<file path="src/rtl/uart_baud_prescaler_pkg.sv">
// Shared UART timing constants: 50 MHz system clock, 115200 baud, 16x oversampling.
// The receiver's mid-bit sampler imports the same OVERSAMPLE_C.
package uart_baud_prescaler_pkg;

  localparam int OVERSAMPLE_C      = 16;
  localparam int DEFAULT_DIVISOR_C = 27;
  localparam int DEFAULT_FRAC_C    = 2;

endpackage

</file>
<file path="src/rtl/frac_accumulator.sv">
// Fractional phase accumulator; carry_out reports whether the current step
// overflows, so the caller can lengthen the period it is about to start.
module frac_accumulator #(
  parameter int FRAC_WIDTH = 4
) (
  input  logic                  fast_clock,
  input  logic                  rst,
  input  logic                  step,
  input  logic [FRAC_WIDTH-1:0] frac_in,
  output logic                  carry_out
);

  logic [FRAC_WIDTH-1:0] acc_q;
  logic [FRAC_WIDTH:0]   sum;

  assign sum       = {1'b0, acc_q} + {1'b0, frac_in};
  assign carry_out = sum[FRAC_WIDTH];

  always_ff @(posedge fast_clock) begin
    if (rst)       acc_q <= '0;
    else if (step) acc_q <= sum[FRAC_WIDTH-1:0];
  end

endmodule

</file>
<file path="src/rtl/uart_baud_prescaler.sv">
// Programmable baud generator: os_tick every divisor(+frac) cycles, baud_tick
// once per OVERSAMPLE os_ticks, and a 50 % duty baud-rate square wave.
module uart_baud_prescaler
  import uart_baud_prescaler_pkg::*;
#(
  parameter int DIV_WIDTH       = 16,
  parameter int FRAC_WIDTH      = 4,
  parameter int OVERSAMPLE      = OVERSAMPLE_C,
  parameter int DEFAULT_DIVISOR = DEFAULT_DIVISOR_C,
  parameter int DEFAULT_FRAC    = DEFAULT_FRAC_C
) (
  input  logic                  fast_clock,
  input  logic                  rst,
  input  logic                  enable,
  input  logic                  load,
  input  logic [DIV_WIDTH-1:0]  divisor,
  input  logic [FRAC_WIDTH-1:0] frac,
  output logic                  os_tick,
  output logic                  baud_tick,
  output logic                  slow_clock,
  output logic                  pending
);

  localparam int CW  = DIV_WIDTH + 1;
  localparam int OSW = (OVERSAMPLE > 2) ? $clog2(OVERSAMPLE) : 1;

  localparam logic [OSW-1:0]        OS_LAST  = OSW'(OVERSAMPLE - 1);
  localparam logic [OSW-1:0]        OS_HALF  = OSW'(OVERSAMPLE / 2);
  localparam logic [DIV_WIDTH-1:0]  DEF_DIV  = DIV_WIDTH'(DEFAULT_DIVISOR);
  localparam logic [FRAC_WIDTH-1:0] DEF_FRAC = FRAC_WIDTH'(DEFAULT_FRAC);
  localparam logic [CW-1:0]         CNT_RST  = CW'(DEFAULT_DIVISOR - 1);

  logic [CW-1:0]         cnt_q, cnt_d;
  logic [OSW-1:0]        os_cnt_q, os_cnt_d;
  logic [DIV_WIDTH-1:0]  act_div_q, act_div_d, pend_div_q, pend_div_d;
  logic [FRAC_WIDTH-1:0] act_frac_q, act_frac_d, pend_frac_q, pend_frac_d;
  logic                  pending_q, pending_d;
  logic                  os_tick_q, baud_tick_q, slow_q;

  logic                  tick;
  logic                  carry;
  logic                  os_last;
  logic [DIV_WIDTH-1:0]  ld_div;

  assign tick    = enable && (cnt_q == '0);
  assign os_last = (os_cnt_q == OS_LAST);
  // A zero divisor would stall the counter; treat it as the fastest rate.
  assign ld_div  = (divisor == '0) ? DIV_WIDTH'(1) : divisor;

  frac_accumulator #(.FRAC_WIDTH(FRAC_WIDTH)) u_frac (
    .fast_clock (fast_clock),
    .rst        (rst),
    .step       (tick),
    .frac_in    (act_frac_d),
    .carry_out  (carry)
  );

  always_comb begin
    act_div_d   = act_div_q;
    act_frac_d  = act_frac_q;
    pend_div_d  = pend_div_q;
    pend_frac_d = pend_frac_q;
    pending_d   = pending_q;
    cnt_d       = cnt_q;
    os_cnt_d    = os_cnt_q;

    // Pending values are promoted at the tick so the period being started
    // (and its fractional carry) already uses the new divisor.
    if (tick && pending_q) begin
      act_div_d  = pend_div_q;
      act_frac_d = pend_frac_q;
      pending_d  = 1'b0;
    end

    if (tick) begin
      cnt_d    = CW'(act_div_d) - CW'(1) + CW'(carry);
      os_cnt_d = os_last ? '0 : os_cnt_q + OSW'(1);
    end else if (enable) begin
      cnt_d = cnt_q - CW'(1);
    end

    // A load coinciding with a tick lands in pending for the following tick.
    if (load) begin
      pend_div_d  = ld_div;
      pend_frac_d = frac;
      pending_d   = 1'b1;
    end
  end

  always_ff @(posedge fast_clock) begin
    if (rst) begin
      cnt_q       <= CNT_RST;
      os_cnt_q    <= '0;
      act_div_q   <= DEF_DIV;
      act_frac_q  <= DEF_FRAC;
      pend_div_q  <= DEF_DIV;
      pend_frac_q <= DEF_FRAC;
      pending_q   <= 1'b0;
      os_tick_q   <= 1'b0;
      baud_tick_q <= 1'b0;
      slow_q      <= 1'b1;
    end else begin
      cnt_q       <= cnt_d;
      os_cnt_q    <= os_cnt_d;
      act_div_q   <= act_div_d;
      act_frac_q  <= act_frac_d;
      pend_div_q  <= pend_div_d;
      pend_frac_q <= pend_frac_d;
      pending_q   <= pending_d;
      os_tick_q   <= tick;
      baud_tick_q <= tick && os_last;
      slow_q      <= (os_cnt_q < OS_HALF);
    end
  end

  assign os_tick    = os_tick_q;
  assign baud_tick  = baud_tick_q;
  assign slow_clock = slow_q;
  assign pending    = pending_q;

endmodule

</file>
<file path="config.mk">
export PLATFORM = ihp-sg13g2
export DESIGN_NAME = uart_baud_prescaler
export DESIGN_NICKNAME = d
export VERILOG_FILES = /design/src/rtl/uart_baud_prescaler_pkg.sv /design/src/rtl/frac_accumulator.sv /design/src/rtl/uart_baud_prescaler.sv
export SDC_FILE = /design/constraint.sdc
export NUM_CORES = 1
export LEC_CHECK = 0
export ABC_AREA = 1
export BUFFER_PORTS_ARGS = -buffer_cell sg13g2_buf_4
export CORE_ASPECT_RATIO = 0.9
export CORE_MARGIN = 17
export CORE_UTILIZATION = 54
export CTS_CLUSTER_DIAMETER = 200
export DETAILED_ROUTE_END_ITERATION = 12
export PLACE_DENSITY = 0.81
export SETUP_SLACK_MARGIN = 0.4
export SYNTH_ARGS = -nofsm -noshare
export SYNTH_HDL_FRONTEND = slang
export SYNTH_HIERARCHICAL = 1
export SYNTH_SLANG_ARGS = --single-unit
</file>
<file path="constraint.sdc">
create_clock -name fast_clock -period 3.45 [get_ports fast_clock]
set_clock_uncertainty 0.2 [all_clocks]
set_input_delay 0.345 -clock fast_clock [delete_from_list [all_inputs] [get_ports fast_clock]]
set_output_delay 0.345 -clock fast_clock [all_outputs]
set_load 0.01 [all_outputs]
</file>
Word level (Yosys, flattened, before mapping)
Index checks and enable logic that the tools add are counted.
{ "word_totals": {"in_bits": 24, "out_inout_bits": 4, "wordCells": 33, "register_bits": 69} }
{ "op_classes": {"order_cmp": 1, "n_reduce_logical": 7, "mux": 8, "n_eq_ne": 1, "n_addsub": 5} }
{ "ops": {"columns": ["operator", "count"], "rows": [
  ["2-to-1 mux 17 bit", 2],
  ["2-to-1 mux 16 bit", 2],
  ["adder 17 x 1 -> 17 bit", 1],
  ["zero test 17 bit", 1],
  ["subtractor 16 x 1 -> 17 bit, second input constant", 1],
  ["subtractor 17 x 1 -> 17 bit, second input constant", 1],
  ["zero test 16 bit", 1],
  ["2-to-1 mux 4 bit", 2],
  ["adder 4 x 4 -> 5 bit", 1],
  ["adder 4 x 1 -> 4 bit, second input constant", 1],
  ["equality test 4 bit, second input constant", 1],
  ["< comparator 4 bit, second input constant", 1],
  ["nonzero test 2 bit", 2],
  ["logical AND 1 bit", 3],
  ["2-to-1 mux 1 bit", 2]
]} }

Logic depth before layout (Yosys ltp)
Gate-level depths: netlist of the first run.
{ "logic_depth": {"ltp_word": 7, "mapped_depth": 30, "depth_no_buf": 27} }

By module
The synthesis of the first run kept the hierarchy.
{ "by_module_without_submodules": {"columns": ["module", "seq_area_each_um2", "cells_each", "instances", "area_per_inst_um2"], "rows": [
  ["uart_baud_prescaler", 3184.3, 403, 1, 5976.6],
  ["frac_accumulator", 196.0, 33, 1, 480.8]
]} }

Worst setup path before layout of the first run
No wires, ideal clock.
{ "synth_path": {"kind": "register to register", "start": "reg cnt_q[0]", "end": "reg cnt_q[15]", "synth_period_minus_slack_ns": 3.715, "path_slack_ns": -0.265, "required_time_ns": 3.132, "setup_time_ns": 0.118, "path_stages_with_launch": 31, "n_path_buf": 4, "arrival_time_ns": 3.397, "cell_sequence": "dfrbpq_1 nor2_2 nand4_1 nor3_2 nand4_1 nor3_2 nand4_1 buf_4 buf_1 buf_1 buf_1 nand2_1 nand2_1 nand2_2 o21ai_1 nand2_2 nand2_2 nand2_2 nand2_1 inv_1 nand3_1 nor3_2 nand4_1 nor3_2 nand3_1 nor3_2 nand3_1 nor2_2 nor2_1 nor2_1 nor2b_1"} }
{ "synth_via": {"elab_chain_len": 7, "word_cells_on_any_way": 12, "classes_between": "add/sub: 4; mux: 4; reduce/logical: 4"} }
{ "synth_rtl": {"columns": ["item", "line_no", "text"], "rows": [
  ["from (decl)", "uart_baud_prescaler.sv:33", "logic [CW-1:0] cnt_q, cnt_d;"],
  ["from (signal assigned)", "uart_baud_prescaler.sv:103", "cnt_q <= cnt_d;"],
  ["zero test 17 bit", "uart_baud_prescaler.sv:45", "assign tick = enable && (cnt_q == '0);"],
  ["logical AND 1 bit", "uart_baud_prescaler.sv:45", null],
  ["logical AND 1 bit", "uart_baud_prescaler.sv:69", "if (tick && pending_q) begin"],
  ["2-to-1 mux 4 bit", "uart_baud_prescaler.sv:69", null],
  ["named net act_frac_d[0]", "uart_baud_prescaler.sv:36", "logic [FRAC_WIDTH-1:0] act_frac_q, act_frac_d, pend_frac_q, pend_frac_d;"],
  ["adder 4 x 4 -> 5 bit", "frac_accumulator.sv:16", "assign sum = {1'b0, acc_q} + {1'b0, frac_in};"],
  ["named net carry", "uart_baud_prescaler.sv:41", "logic carry;"],
  ["adder 17 x 1 -> 17 bit", "uart_baud_prescaler.sv:76", "cnt_d = CW'(act_div_d) - CW'(1) + CW'(carry);"],
  ["2-to-1 mux 17 bit", "uart_baud_prescaler.sv:75", "if (tick) begin"]
]} }
The timed path passes the listed nets, and every way through them passes these cells. The select of a mux whose other input is x is not followed.
A chain may end at the register's enable or synchronous reset.

Worst setup path in the final report of the first run
{ "layout_path": {"start": "reg cnt_q[1]", "end": "reg cnt_q[16]"} }
Same word-level chain as after synthesis.

==> out/results.txt, run 1 <==
Dividing the detail-routed via count by the number of cells gives 5.48. The run gives 0 as the initial antenna violation count. After synthesis, the cell types taking the most area are sg13g2_dfrbpq_1 52%, sg13g2_a21oi_1 7.6%, sg13g2_nand2_1 7.0%.

The fraction of final layout cells with drive strength greater than 1 is 0.135, and the mean cell area of the mapped netlist is 14.8 um^2. Across all setup checks in the final design, the least slack found is 0.146 ns. The xor/xnor cell area share of the yosys netlist was 0.0180. VDD sags by at most 2.80 mV. The final critical-path share of the clock period is 0.958, and the highest net fanout along the worst path is 6. The fraction of the mapped netlist area in compound gates was 0.147. The fraction of the mapped netlist area in simple logic gates is 0.236, and the total power divided by cell area is 205 mW/mm^2. The global routing Metal2 resource utilization was 0.235.

OpenSTA, run right after detailed placement, puts the worst setup slack at -0.0979 ns. The die boundary height came out at 138 um. Overall power consumption after layout is estimated at 1.76 mW. The tools report the logic gate share of total power as 0.048. The post-synthesis instance area is 0.00646 mm^2, and the final wirelength is 13.0 mm.

CTS built an H-tree with a depth of 4. The initial cell density of the core is 0.573, and the number of antenna diodes is 0. The analysis attributes to cell leakage a power of 220 nW. The final reports fail on max-fanout violations. The combinational family with the most area after synthesis was simple AND/OR/NAND/NOR gates.

The share of synthesized area spent on multiplexers is 0. The first detailed-routing pass ran for 4 iterations. Detailed placement HPWL: 8.99 mm. Relative to the synthesized area, the layout overhead comes to 32.8%. The total count of max-transition violations in the final report came out at 0. After synthesis the netlist holds a flip-flop and latch count of 69. The routed wirelength normalized by instance count came out at 20.4 um. Among all flip-flop cells after synthesis, the most frequent one is sg13g2_dfrbpq_1. The tools report the worst-case headroom to the max-slew limit as 0.867. The DRC marker count from the first detailed-route iteration is 181. The run gives 20.1 mm as the first-pass GRT wire length.

The tools report the category of the worst setup path capture point as a register. At the pin with the least slew margin, the transition time is 0.334 ns. Global routing finished with a remaining overflow of 0.

The routed layout has 3484 vias. The tools report the I/O pin total as 28. The die covers 0.0206 mm^2. STA classifies the critical path startpoint as a register.

Tap insertion was completed with 0 tapcells. Yosys warning count: 4. The clock slew seen by the registers of the worst setup and hold paths was 0.03 ns; the total setup violations reported at the end of the flow was 0. Chip width: 149 um. The number of clock sinks seen by CTS is 69, and the routability congestion estimate is 0.451. In the synthesized netlist, the number of instances is 436. The clock group share of total power was 0.330. Setup repair after global routing could not meet its margin everywhere. The port buffer count was 27; the internal cell power was 1.48 mW.

The clock passes through at most 2 buffers. Data on the critical path arrives at its endpoint at 3.31 ns. The logs give 0.000867 for the Metal4 demand-to-capacity share in global routing and 0.622 for the part of the total power dissipated in sequential elements. The switching power summed over all nets was 279 uW. Clock tree root driver cell: sg13g2_buf_4. The part of the Yosys area used for sequential elements is 0.523, and the number of global-route vias before repair is 3361. By startpoint and endpoint, the worst setup path is classified as register to register. TritonCTS built the clock tree. For this run, the post-layout net count is 651. The number of hold violations in the final report is 0, and the shortest period the worst path allows is 3.30 ns.

The synthesized netlist contains 28 unique library cells. The top-area cell type share of the netlist area came out at 0.523. The largest total area in the synthesized netlist belongs to sg13g2_dfrbpq_1. Required time at the worst-slack endpoint: 3.45 ns. The most heavily used metal layer in global routing is Metal2.

The switching share of power is 0.158. The run gives 0.119 as the routing usage on Metal3. The pin count of the biggest net entering global routing is 17, and the final antenna-violating net count is 0. At the later pin of the worst-skew pair, clock insertion delay measures 0.33 ns. By instance count, the leading cell after synthesis is sg13g2_dfrbpq_1.

The floorplan has 26 rows. The worst hold path belongs to the class input pin to register. Across the run, the number of max-cap violations was 0. The flow ran to the end, but the final reports show violations. After routing, the total negative slack on setup checks comes to 0 ns.

The number of clock buffers inserted by TritonCTS was 17; the total routing resource utilization after global routing was 0.0858. The maximum frequency from static timing analysis came out at 303 MHz. The max-fanout violation count is 1, and the floorplan core area is 0.0113 mm^2.

Counting instances in the post-synthesis netlist gives the leading cell types as 69 x sg13g2_dfrbpq_1, 62 x sg13g2_nand2_1, 61 x sg13g2_inv_1. The tools report the number of remaining DRC errors as 0.
[sequential cells by signal (all words and copies together) (netlist names)]
| signal | cells |
|---|---|
| pend_frac_q | 4 |
| pend_div_q | 16 |
| act_div_q | 16 |
| cnt_q | 17 |
| os_tick | 1 |
| os_cnt_q | 4 |
| act_frac_q | 4 |
| baud_tick | 1 |
| u_frac/acc_q | 4 |
| pending | 1 |
| slow_clock | 1 |
[cell families (layout without fill, tap and decap cells)]
logic type                Yosys count  in the layout
buffers and inverters              79            212
other                               2             69
xor gates and xnor gates            8              8
AOI/OAI and AO/OA                 103            103
DFF                                69             69
and+or+nand+nor                   175            175
[critical path: stages (launching register included)]
cell and delay, ns:
sg13g2_dfrbpq_2 0.19, sg13g2_nor2_2 0.06, sg13g2_nand4_1 0.13, sg13g2_nor3_2 0.12, sg13g2_nand4_1 0.18, sg13g2_nor3_2 0.13
sg13g2_nand4_1 0.13, sg13g2_buf_4 0.13, sg13g2_nand2_2 0.03, sg13g2_o21ai_1 0.08, sg13g2_nor2_1 0.10, sg13g2_o21ai_1 0.13
sg13g2_nand2_2 0.06, sg13g2_nand2_2 0.05, sg13g2_nand2_2 0.04, sg13g2_nand2_2 0.05, sg13g2_inv_2 0.03, sg13g2_nand3_1 0.11
sg13g2_nor3_2 0.13, sg13g2_nand4_1 0.21, sg13g2_nor3_2 0.18, sg13g2_nand3_1 0.12, sg13g2_buf_4 0.11, sg13g2_nor4_2 0.13
sg13g2_nand4_1 0.17, sg13g2_buf_1 0.11, sg13g2_o21ai_1 0.07
[metal layers]
layer / wire length (um) / vias up
Metal4: 687 / 0
Metal1: - / 1811
Metal2: 7680 / 1539
Metal3: 4620 / 134
Metal5: 0 / -
[cell type report]
type,instances,area (um^2)
Fill cell,509,2700
Clock inverter,11,59.9
Clock buffer,17,392
Sequential cell,69,3380
Multi-Input combinational cell,286,2650
Timing Repair Buffer,123,1250
Tie cell,69,501
Inverter,61,341
[timing repair]
action,CTS,global route
hold buffers,9,1
setup buffers,41,15
gates resized for setup,6,20
endpoints found under the setup margin,11,16
hold endpoints to repair,9,1
pin swaps,12,20
[through the flow]
step / area [um^2] / instances / utilization / hold slack, ns
2_1_floorplan: 7040 / 503 / - / 0.0610
3_3_place_gp: 7420 / 542 / 0.659 / 0.0671
3_5_place_dp: 7420 / 542 / 0.659 / 0.0930
4_1_cts: 8350 / 620 / 0.740 / 0.00655
5_1_grt: 8570 / 636 / 0.760 / 0.00683
6_report: 8570 / 636 / 0.760 / 0.0348
[final timing paths]
| check | start | to | slack, ns | depth (start not counted) |
|---|---|---|---|---|
| setup / recovery | cnt_q[1] | cnt_q[16] | 0.15 | 26 |
| hold / removal | divisor[15] | pend_div_q[15] | 0.03 | 3 |
| setup reg to reg | cnt_q[1] | cnt_q[16] | 0.15 | 26 |
| hold reg to reg | cnt_q[7] | cnt_q[7] | 0.10 | 2 |
[power groups by stage]
stage               Combinational [mW]  Clock (mW)  Sequential, mW
CTS                             0.0788       0.592            1.10
global route                    0.0935       0.623            1.10
detailed placement              0.0707           0            1.11
floorplan                       0.0413           0            1.10
global placement                0.0681           0            1.11
finish                          0.0843       0.580            1.10
[cell usage in the layout, fill, tap and decap left out, drive strengths merged]
cell type,synthesis,layout
buf,18,130
inv,61,72
tiehi,2,69
dfrbpq,69,69
nand2,68,68
a21oi,55,55
o21ai,45,45
nor2,31,31
nand3,22,22
nor3,15,15
nor2b,10,10
dlygate4sd3,0,10
nand2b,8,8
nor4,7,7
nand4,6,6
xnor2,5,5
nand3b,4,4
xor2,3,3
and2,3,3
a221oi,1,1
a22oi,1,1
a21o,1,1
and3,1,1
Note: power is estimated with default switching activity, not from simulation.
==> inputs of run 2 (changes only) <==
- CORE_UTILIZATION: 54 -> 55
- CTS_BUF_LIST: default -> sg13g2_buf_4 sg13g2_buf_8
- PLACE_DENSITY: 0.81 -> 0.82
==> out/results.txt, run 2 (same netlist as run 1, synthesis figures left out) <==
The run finished, with violations left. The checks that failed: max-fanout violations, negative setup slack. Data arrives at the worst endpoint at 3.52 ns. VDD sags by at most 3.57 mV. The top cell types in the final layout, fill and taps aside, are 90 x sg13g2_buf_1, 69 x sg13g2_tiehi, 65 x sg13g2_inv_1, 64 x sg13g2_dfrbpq_1, 54 x sg13g2_a21oi_1.

The tools report the DRC marker count from the first detailed-route iteration as 330. The tools report the category of the worst setup path capture point as a register. The number of global-route vias before repair came out at 3445. Summed over all nets, wire length on Metal3 after detailed routing comes to 5.15 mm.

The total count of max-transition violations in the final report was 0. In the routed layout, each cell is associated on average with a via count of 5.74. The final antenna-violating net count was 0. Entering global routing, the biggest net connects 17 pins.

The run gives 2 as the maximum buffer depth of the clock tree. The number of flip-flops in the largest register works out to 17. Counting flops per register, the top entry is cnt_q.

The tools report the I/O pin total as 28. The clock net in this run drives a total of 69 sinks. During tapcell insertion the tool placed 0 well taps. After global routing the overflow that remains totals 0. Summed over all nets, wire length on Metal4 after detailed routing comes to 2.26 mm. The tools report the Metal4 demand-to-capacity share in global routing as 0.00867.

The largest registers in the layout are cnt_q x17, act_div_q x16, pend_div_q x16. Setup violations remaining at the end of the flow were counted as 6. In the final routing, the length of wire on Metal2 measures 8.28 mm.

The run gives 209 nW as the leakage component of the power. Setup repair after global routing could not meet its margin everywhere. For this block, the routed nets add up to 15.7 mm of wire. The port buffer count was 27; the number of remaining DRC errors was 0. The required time at the worst-slack endpoint came out at 3.46 ns. The initial antenna violation count was 0; the final critical-path share of the clock period was 1.02. The most heavily used metal layer in global routing was Metal2. The number of antenna diodes was 0; the worst-case headroom to the max-slew limit was 0.850. Detailed-route via count: 3819. The critical path in this run is classified as register to register.

The number of hold violations in the final report is 0. Clock slew seen by the registers of the worst setup and hold paths: 0.03 ns. STA classifies the critical path startpoint as a register.

From bottom edge to top edge, the die measures 137 um. The routability congestion estimate is 0.450, and the chip width is 148 um. For the maximum frequency from static timing analysis, the log shows 285 MHz.

Once detailed placement completed, the half-perimeter wirelength came to 8.77 mm. The most repeated library cell on the critical path is sg13g2_buf_1. The routed wirelength normalized by instance count works out to 23.6 um. The routing usage on Metal3 is 0.120.

The root buffer cell chosen for the clock tree is sg13g2_buf_4. From synthesis to final layout, the design area changed by 38.6%. The slowest stage of the critical path belongs to the cell sg13g2_dfrbpq_2. After floorplanning, the core was divided into 26 placement rows. For the worst-skew pair, the clock arrives at the later sink with an insertion delay of 0.34 ns. The run gives 680 as the number of nets in the layout. The initial cell density of the core was 0.578; the number of clock buffers inserted by TritonCTS was 17.

The number of maximum-capacitance constraint violations came out at 0. The first global-routing pass estimated 21.7 mm of wire. The final sum of negative setup slack was -0.175 ns. The tools report the worst-case setup margin in the final layout as -0.0570 ns. The path class of the tightest hold or removal check is input pin to register.

The fraction of final layout cells with drive strength greater than 1 was 0.159. The die footprint was 0.0203 mm^2; the floorplan core area was 0.0112 mm^2. The H-tree generated during clock tree synthesis spans 4 levels. For the pin with the worst max-slew slack, the measured transition is 0.375 ns. The shortest period the worst path allows works out to 3.51 ns. The first TritonRoute pass finished after 4 iterations. TritonCTS built the clock tree. The worst setup slack after placement is -0.105 ns, and the total routing resource utilization after global routing is 0.0973. In this run the power density over the cells is 199 mW/mm^2. The max-fanout violation count was 1. The maximum single-stage delay on the critical path came out at 0.19 ns. Leaving out fill and tap cells, the most frequent cell in the layout is sg13g2_buf_1.

The run gives 0.284 as the global routing Metal2 resource utilization. The highest net fanout along the worst path came out at 6.
==> run 2: cell types whose count changed in the layout (fill, tap and decap cells not counted), sizes merged <==
cell	change
dlygate4sd3	+8
buf	+21
==> run 2: cell type report <==
| class | instances | area [um^2] |
|---|---|---|
| fillers | 424 | 2230 |
| clock inverters | 11 | 59.9 |
| clock buffers | 17 | 392 |
| flip-flops and latches | 69 | 3390 |
| multi-input cells | 286 | 2670 |
| inverters | 61 | 345 |
| tie cells | 69 | 501 |
| repair buffers | 152 | 1590 |
==> run 2: where the power goes <==
group / internal [mW] / switching [mW]
Clock: 0.359 / 0.232
Sequential: 1.09 / 0.00724
Combinational: 0.0416 / 0.0533
==> run 2: metal layers <==
layer,part of all wire,vias up
Metal4,0.14,2
Metal2,0.53,1662
Metal5,0.00019,-
Metal3,0.33,293
Metal1,-,1862
==> run 2: worst paths after layout <==
check	from	end	slack, ns	depth (start not counted)
max reg2reg	cnt_q[2]	u_frac/acc_q[3]	-0.06	33
min	divisor[1]	pend_div_q[1]	0.02	3
max	cnt_q[2]	u_frac/acc_q[3]	-0.06	33
min reg2reg	os_cnt_q[3]	slow_clock	0.10	1
==> run 2: metrics by stage <==
stage | utilization | power, mW | instance area (um^2) | std cells | hold slack (ns)
floorplan | - | 1.14 | 7040 | 503 | 0.0610
global placement | 0.666 | 1.17 | 7440 | 544 | 0.0792
detailed placement | 0.666 | 1.18 | 7440 | 544 | 0.0825
CTS | 0.766 | 1.77 | 8570 | 647 | 0.00134
global route | 0.801 | 1.84 | 8950 | 665 | 0.0185
finish | 0.801 | 1.78 | 8950 | 665 | 0.0243
==> run 2: timing repair <==
action / 4_1_cts / 5_1_grt
endpoints found under the hold margin: 8 / 7
setup endpoints to repair: 11 / 17
pin swaps: 15 / 25
gates resized for setup: 7 / 41
setup buffers: 64 / 11
hold buffers: 11 / 7
==> run 2: critical path: cells and delay by family (launching register included) <==
kind	cells	cell delay (ns)
flip-flops	1	0.19
AO/OA/AOI/OAI	3	0.39
buffers and inverters	21	1.58
AND/OR/NAND/NOR	9	1.03
==> inputs of run 3 (changes only) <==
- SYNTH_HIERARCHICAL: 1 -> default
==> out/results.txt, run 3 <==
The flow ran to the end, but the final reports show violations. The checks that failed: max-fanout violations. In this run the cell area measured after placement is 0.00740 mm^2. Setup violations remaining at the end of the flow were counted as 0. Dividing the detail-routed via count by the number of cells gives 5.60. Dividing the detail-routed wire length by the instance count gives 20.6 um. The tools report the number of hold violations in the final report as 0.

The port buffer count came out at 27. The number of global-route vias before repair came out at 3306. The post-layout instance count excluding filler cells is 637, and the top-area cell type share of the netlist area is 0.524.

The final antenna-violating net count came out at 0. After clock tree synthesis, the clock-pin slew on the worst setup and hold paths is 0.03 ns. Internal cell power: 1.48 mW.

In this run the power density over the cells is 207 mW/mm^2. The run gives 1.76 mW as the overall power consumption. The die boundary height is 137 um, and the DRC marker count from the first detailed-route iteration is 283.

The number of flip-flops in the largest register is 17. By area the synthesized netlist is led by sg13g2_dfrbpq_1 52%, sg13g2_a21oi_1 7.3%, sg13g2_o21ai_1 7.2%. The most area-hungry cell type in the Yosys netlist is sg13g2_dfrbpq_1. The maximum single-stage delay on the critical path came out at 0.20 ns. The die footprint is 0.0203 mm^2, and the H-tree depth reported by CTS is 4.

Tap insertion was completed with 0 tapcells. For the number of cells after detailed placement, the log shows 541. STA classifies the critical path endpoint as a register. The largest registers in the layout are cnt_q x17, act_div_q x16, pend_div_q x16. For the maximum frequency from static timing analysis, the log shows 306 MHz. Leaving out fill and tap cells, the most frequent cell in the layout is sg13g2_buf_1. The logs give 13.1 mm for the final wirelength and 0.0112 mm^2 for the floorplan core area. Setup repair after global routing could not meet its margin everywhere. The tools report the part of the total power dissipated in sequential elements as 0.621.

Tracing the worst setup path back leads to its startpoint at cnt_q[0]. The first-pass detailed-route iteration total came out at 4. Relative to the synthesized area, the layout overhead comes to 31.9%. The number of different library cells used by synthesis comes to 27. The logs give 0.524 for the part of the Yosys area used for sequential elements and 223 nW for the leakage component of the power. The max-fanout violation count was 1.

The run gives 69 as the number of clock sinks seen by CTS. The fraction of final layout cells with drive strength greater than 1 is 0.149, and the final critical-path share of the clock period is 0.948. IR analysis of the VDD net gives a maximum drop of 5.00 mV. sg13g2_dfrbpq_1 is the most common cell in the netlist. Worst-case headroom to the max-slew limit: 0.898.

STA classifies the critical path startpoint as a register. The final core utilization is 0.761, and the cell row count is 26. The clock tree root driver cell was sg13g2_buf_4. Shortest period the worst path allows: 3.27 ns. The tools report the total routing resource utilization after global routing as 0.0873. Synthesis handed over a netlist of 436 instances. The switching power summed over all nets is 283 uW.

In the synthesized netlist, the cells that appear most often are 69 x sg13g2_dfrbpq_1, 59 x sg13g2_inv_1, 59 x sg13g2_nand2_1. Post-route cell area: 0.00851 mm^2. In this run, synthesis produced a sequential element count of 69. Critical setup path kind: register to register.

The number of clock buffers added by TritonCTS is 17. Initial antenna violation count: 0. The clock group share of total power came out at 0.333. Total count of max-transition violations in the final report: 0. The tools report the global-route congestion overflow total as 0.

The first-pass GRT wire length was 20.0 mm. The final layout contains 652 nets. TritonCTS built the clock tree.

The number of maximum-capacitance constraint violations came out at 0. The mean cell area of the mapped netlist was 14.8 um^2. The switching share of power was 0.161. Detailed routing inserted a total of 3566 vias.

Most repeated library cell on the critical path: sg13g2_buf_1. The clock passes through at most 2 buffers. The worst register-to-register path has a setup slack of 0.18 ns. The worst-case reg-to-reg path depth was 32.

The floorplan step set the die width to 148 um. In the routed design, unresolved DRC markers number 0. On the critical path, the stage with the largest delay is an instance of sg13g2_dfrbpq_2. Highest net fanout along the worst path: 4.

The class of the most critical hold timing path is input pin to register. Required time at the worst-slack endpoint: 3.46 ns. The pin count of the biggest net entering global routing was 17. The clock reaches the later pin of the worst-skew pair after 0.33 ns.

For this design the top-level I/O count stands at 28. The critical path capture point is cnt_q[13]. The logic gate share of total power was 0.046.

In this run the critical register-to-register path is captured at cnt_q[13]. The congestion estimate from routability-driven global placement came to 0.512. The number of antenna diodes was 0.

For the initial cell density of the core, the log shows 0.577. The worst hold path begins at divisor[11]. The largest register by flop count is cnt_q. The most common flop cell mapped by yosys was sg13g2_dfrbpq_1.

The worst-margin pin slew came out at 0.255 ns. The data arrival time of the critical path came out at 3.28 ns. The beginning of the worst register-to-register path was cnt_q[0]. The library cells used most frequently in the layout, excluding fill and tap cells, are 78 x sg13g2_buf_1, 69 x sg13g2_tiehi, 67 x sg13g2_dfrbpq_1, 65 x sg13g2_inv_1, 57 x sg13g2_nand2_1. The tools report the Yosys warning count as 1. Detailed placement finished with a half-perimeter wire length of 8.57 mm. The cell area that synthesis handed to floorplanning was 0.00645 mm^2.
run 3: changes by cell type in the layout (fill, tap and decap cells not counted), moves of 4 or more:
cell / before / now
sg13g2_nor2_1: 25 / 29
sg13g2_o21ai_1: 45 / 51
sg13g2_nand2_2: 16 / 10
sg13g2_a21oi_1: 54 / 49
sg13g2_nand2_1: 52 / 57
sg13g2_nor2_2: 6 / 10
sg13g2_nor2b_1: 10 / 4
sg13g2_buf_1: 90 / 78
sg13g2_buf_8: 22 / 16
sg13g2_dlygate4sd3_1: 18 / 7
run 3: kinds of logic (layout without fill, tap and decap cells):
logic type                Yosys count  after routing  synth area share
DFF                                69             69             0.524
AOI/OAI and AO/OA                 107            107             0.152
xor gates and xnor gates            9              9            0.0202
and+or+nand+nor                   172            172             0.230
buffers and inverters              78            211            0.0723
other                               1             69           0.00112
run 3: what timing repair did:
item                                   4_1_cts  5_1_grt
endpoints found under the hold margin       11        1
pin swaps                                    8       30
hold buffers                                 6        1
setup buffers                               31       30
gates resized for setup                      4       28
setup endpoints to repair                    7       18
run 3: metal layers:
layer / routed length, um / up-vias / share of wire / global-route usage
Metal5: 12 / - / 0.00091 / 0
Metal4: 1160 / 4 / 0.089 / 0.00234
Metal3: 5540 / 193 / 0.42 / 0.139
Metal2: 6400 / 1563 / 0.49 / 0.219
Metal1: - / 1806 / - / -
run 3: power groups by stage:
| stage | clock network, mW | registers, mW | logic, mW |
|---|---|---|---|
| 2_1_floorplan | 0 | 1.10 | 0.0420 |
| 3_3_place_gp | 0 | 1.10 | 0.0688 |
| 3_5_place_dp | 0 | 1.11 | 0.0702 |
| 4_1_cts | 0.596 | 1.09 | 0.0763 |
| 5_1_grt | 0.632 | 1.10 | 0.0920 |
| 6_report | 0.587 | 1.10 | 0.0818 |
run 3: per-stage QoR:
stage	worst slack (ns)	hold slack (ns)	setup TNS (ns)
2_1_floorplan	0.462	0.0603	0
3_3_place_gp	0.350	0.0675	0
3_5_place_dp	0.144	0.0741	0
4_1_cts	0.378	0.00604	0
5_1_grt	-0.00236	0.0000959	-0.00236
6_report	0.179	0.0227	0
run 3: final cells by class:
cell class / count / area (um^2)
clock buffers: 17 / 392
clock inverters: 11 / 59.9
fillers: 463 / 2670
inverters: 59 / 330
multi-input cells: 288 / 2660
flip-flops and latches: 69 / 3380
tie cells: 69 / 501
repair buffers: 124 / 1180
run 3: worst min path at each step:
stage	end	cells after the start	slack, ns
CTS	pend_frac_q[1]	3	0.006
detailed placement	slow_clock	1	0.07
finish	pend_div_q[11]	3	0.02
floorplan	slow_clock	1	0.06
global route	pend_div_q[15]	3	0.0001
global placement	slow_clock	1	0.07
run 3: worst max-delay path: cells and delay by family (launching register included):
family,cells,cell delay [ns]
flip-flops,1,0.20
AND/OR/NAND/NOR,9,1.07
AO/OA/AOI/OAI,1,0.05
buffers and inverters,22,1.64
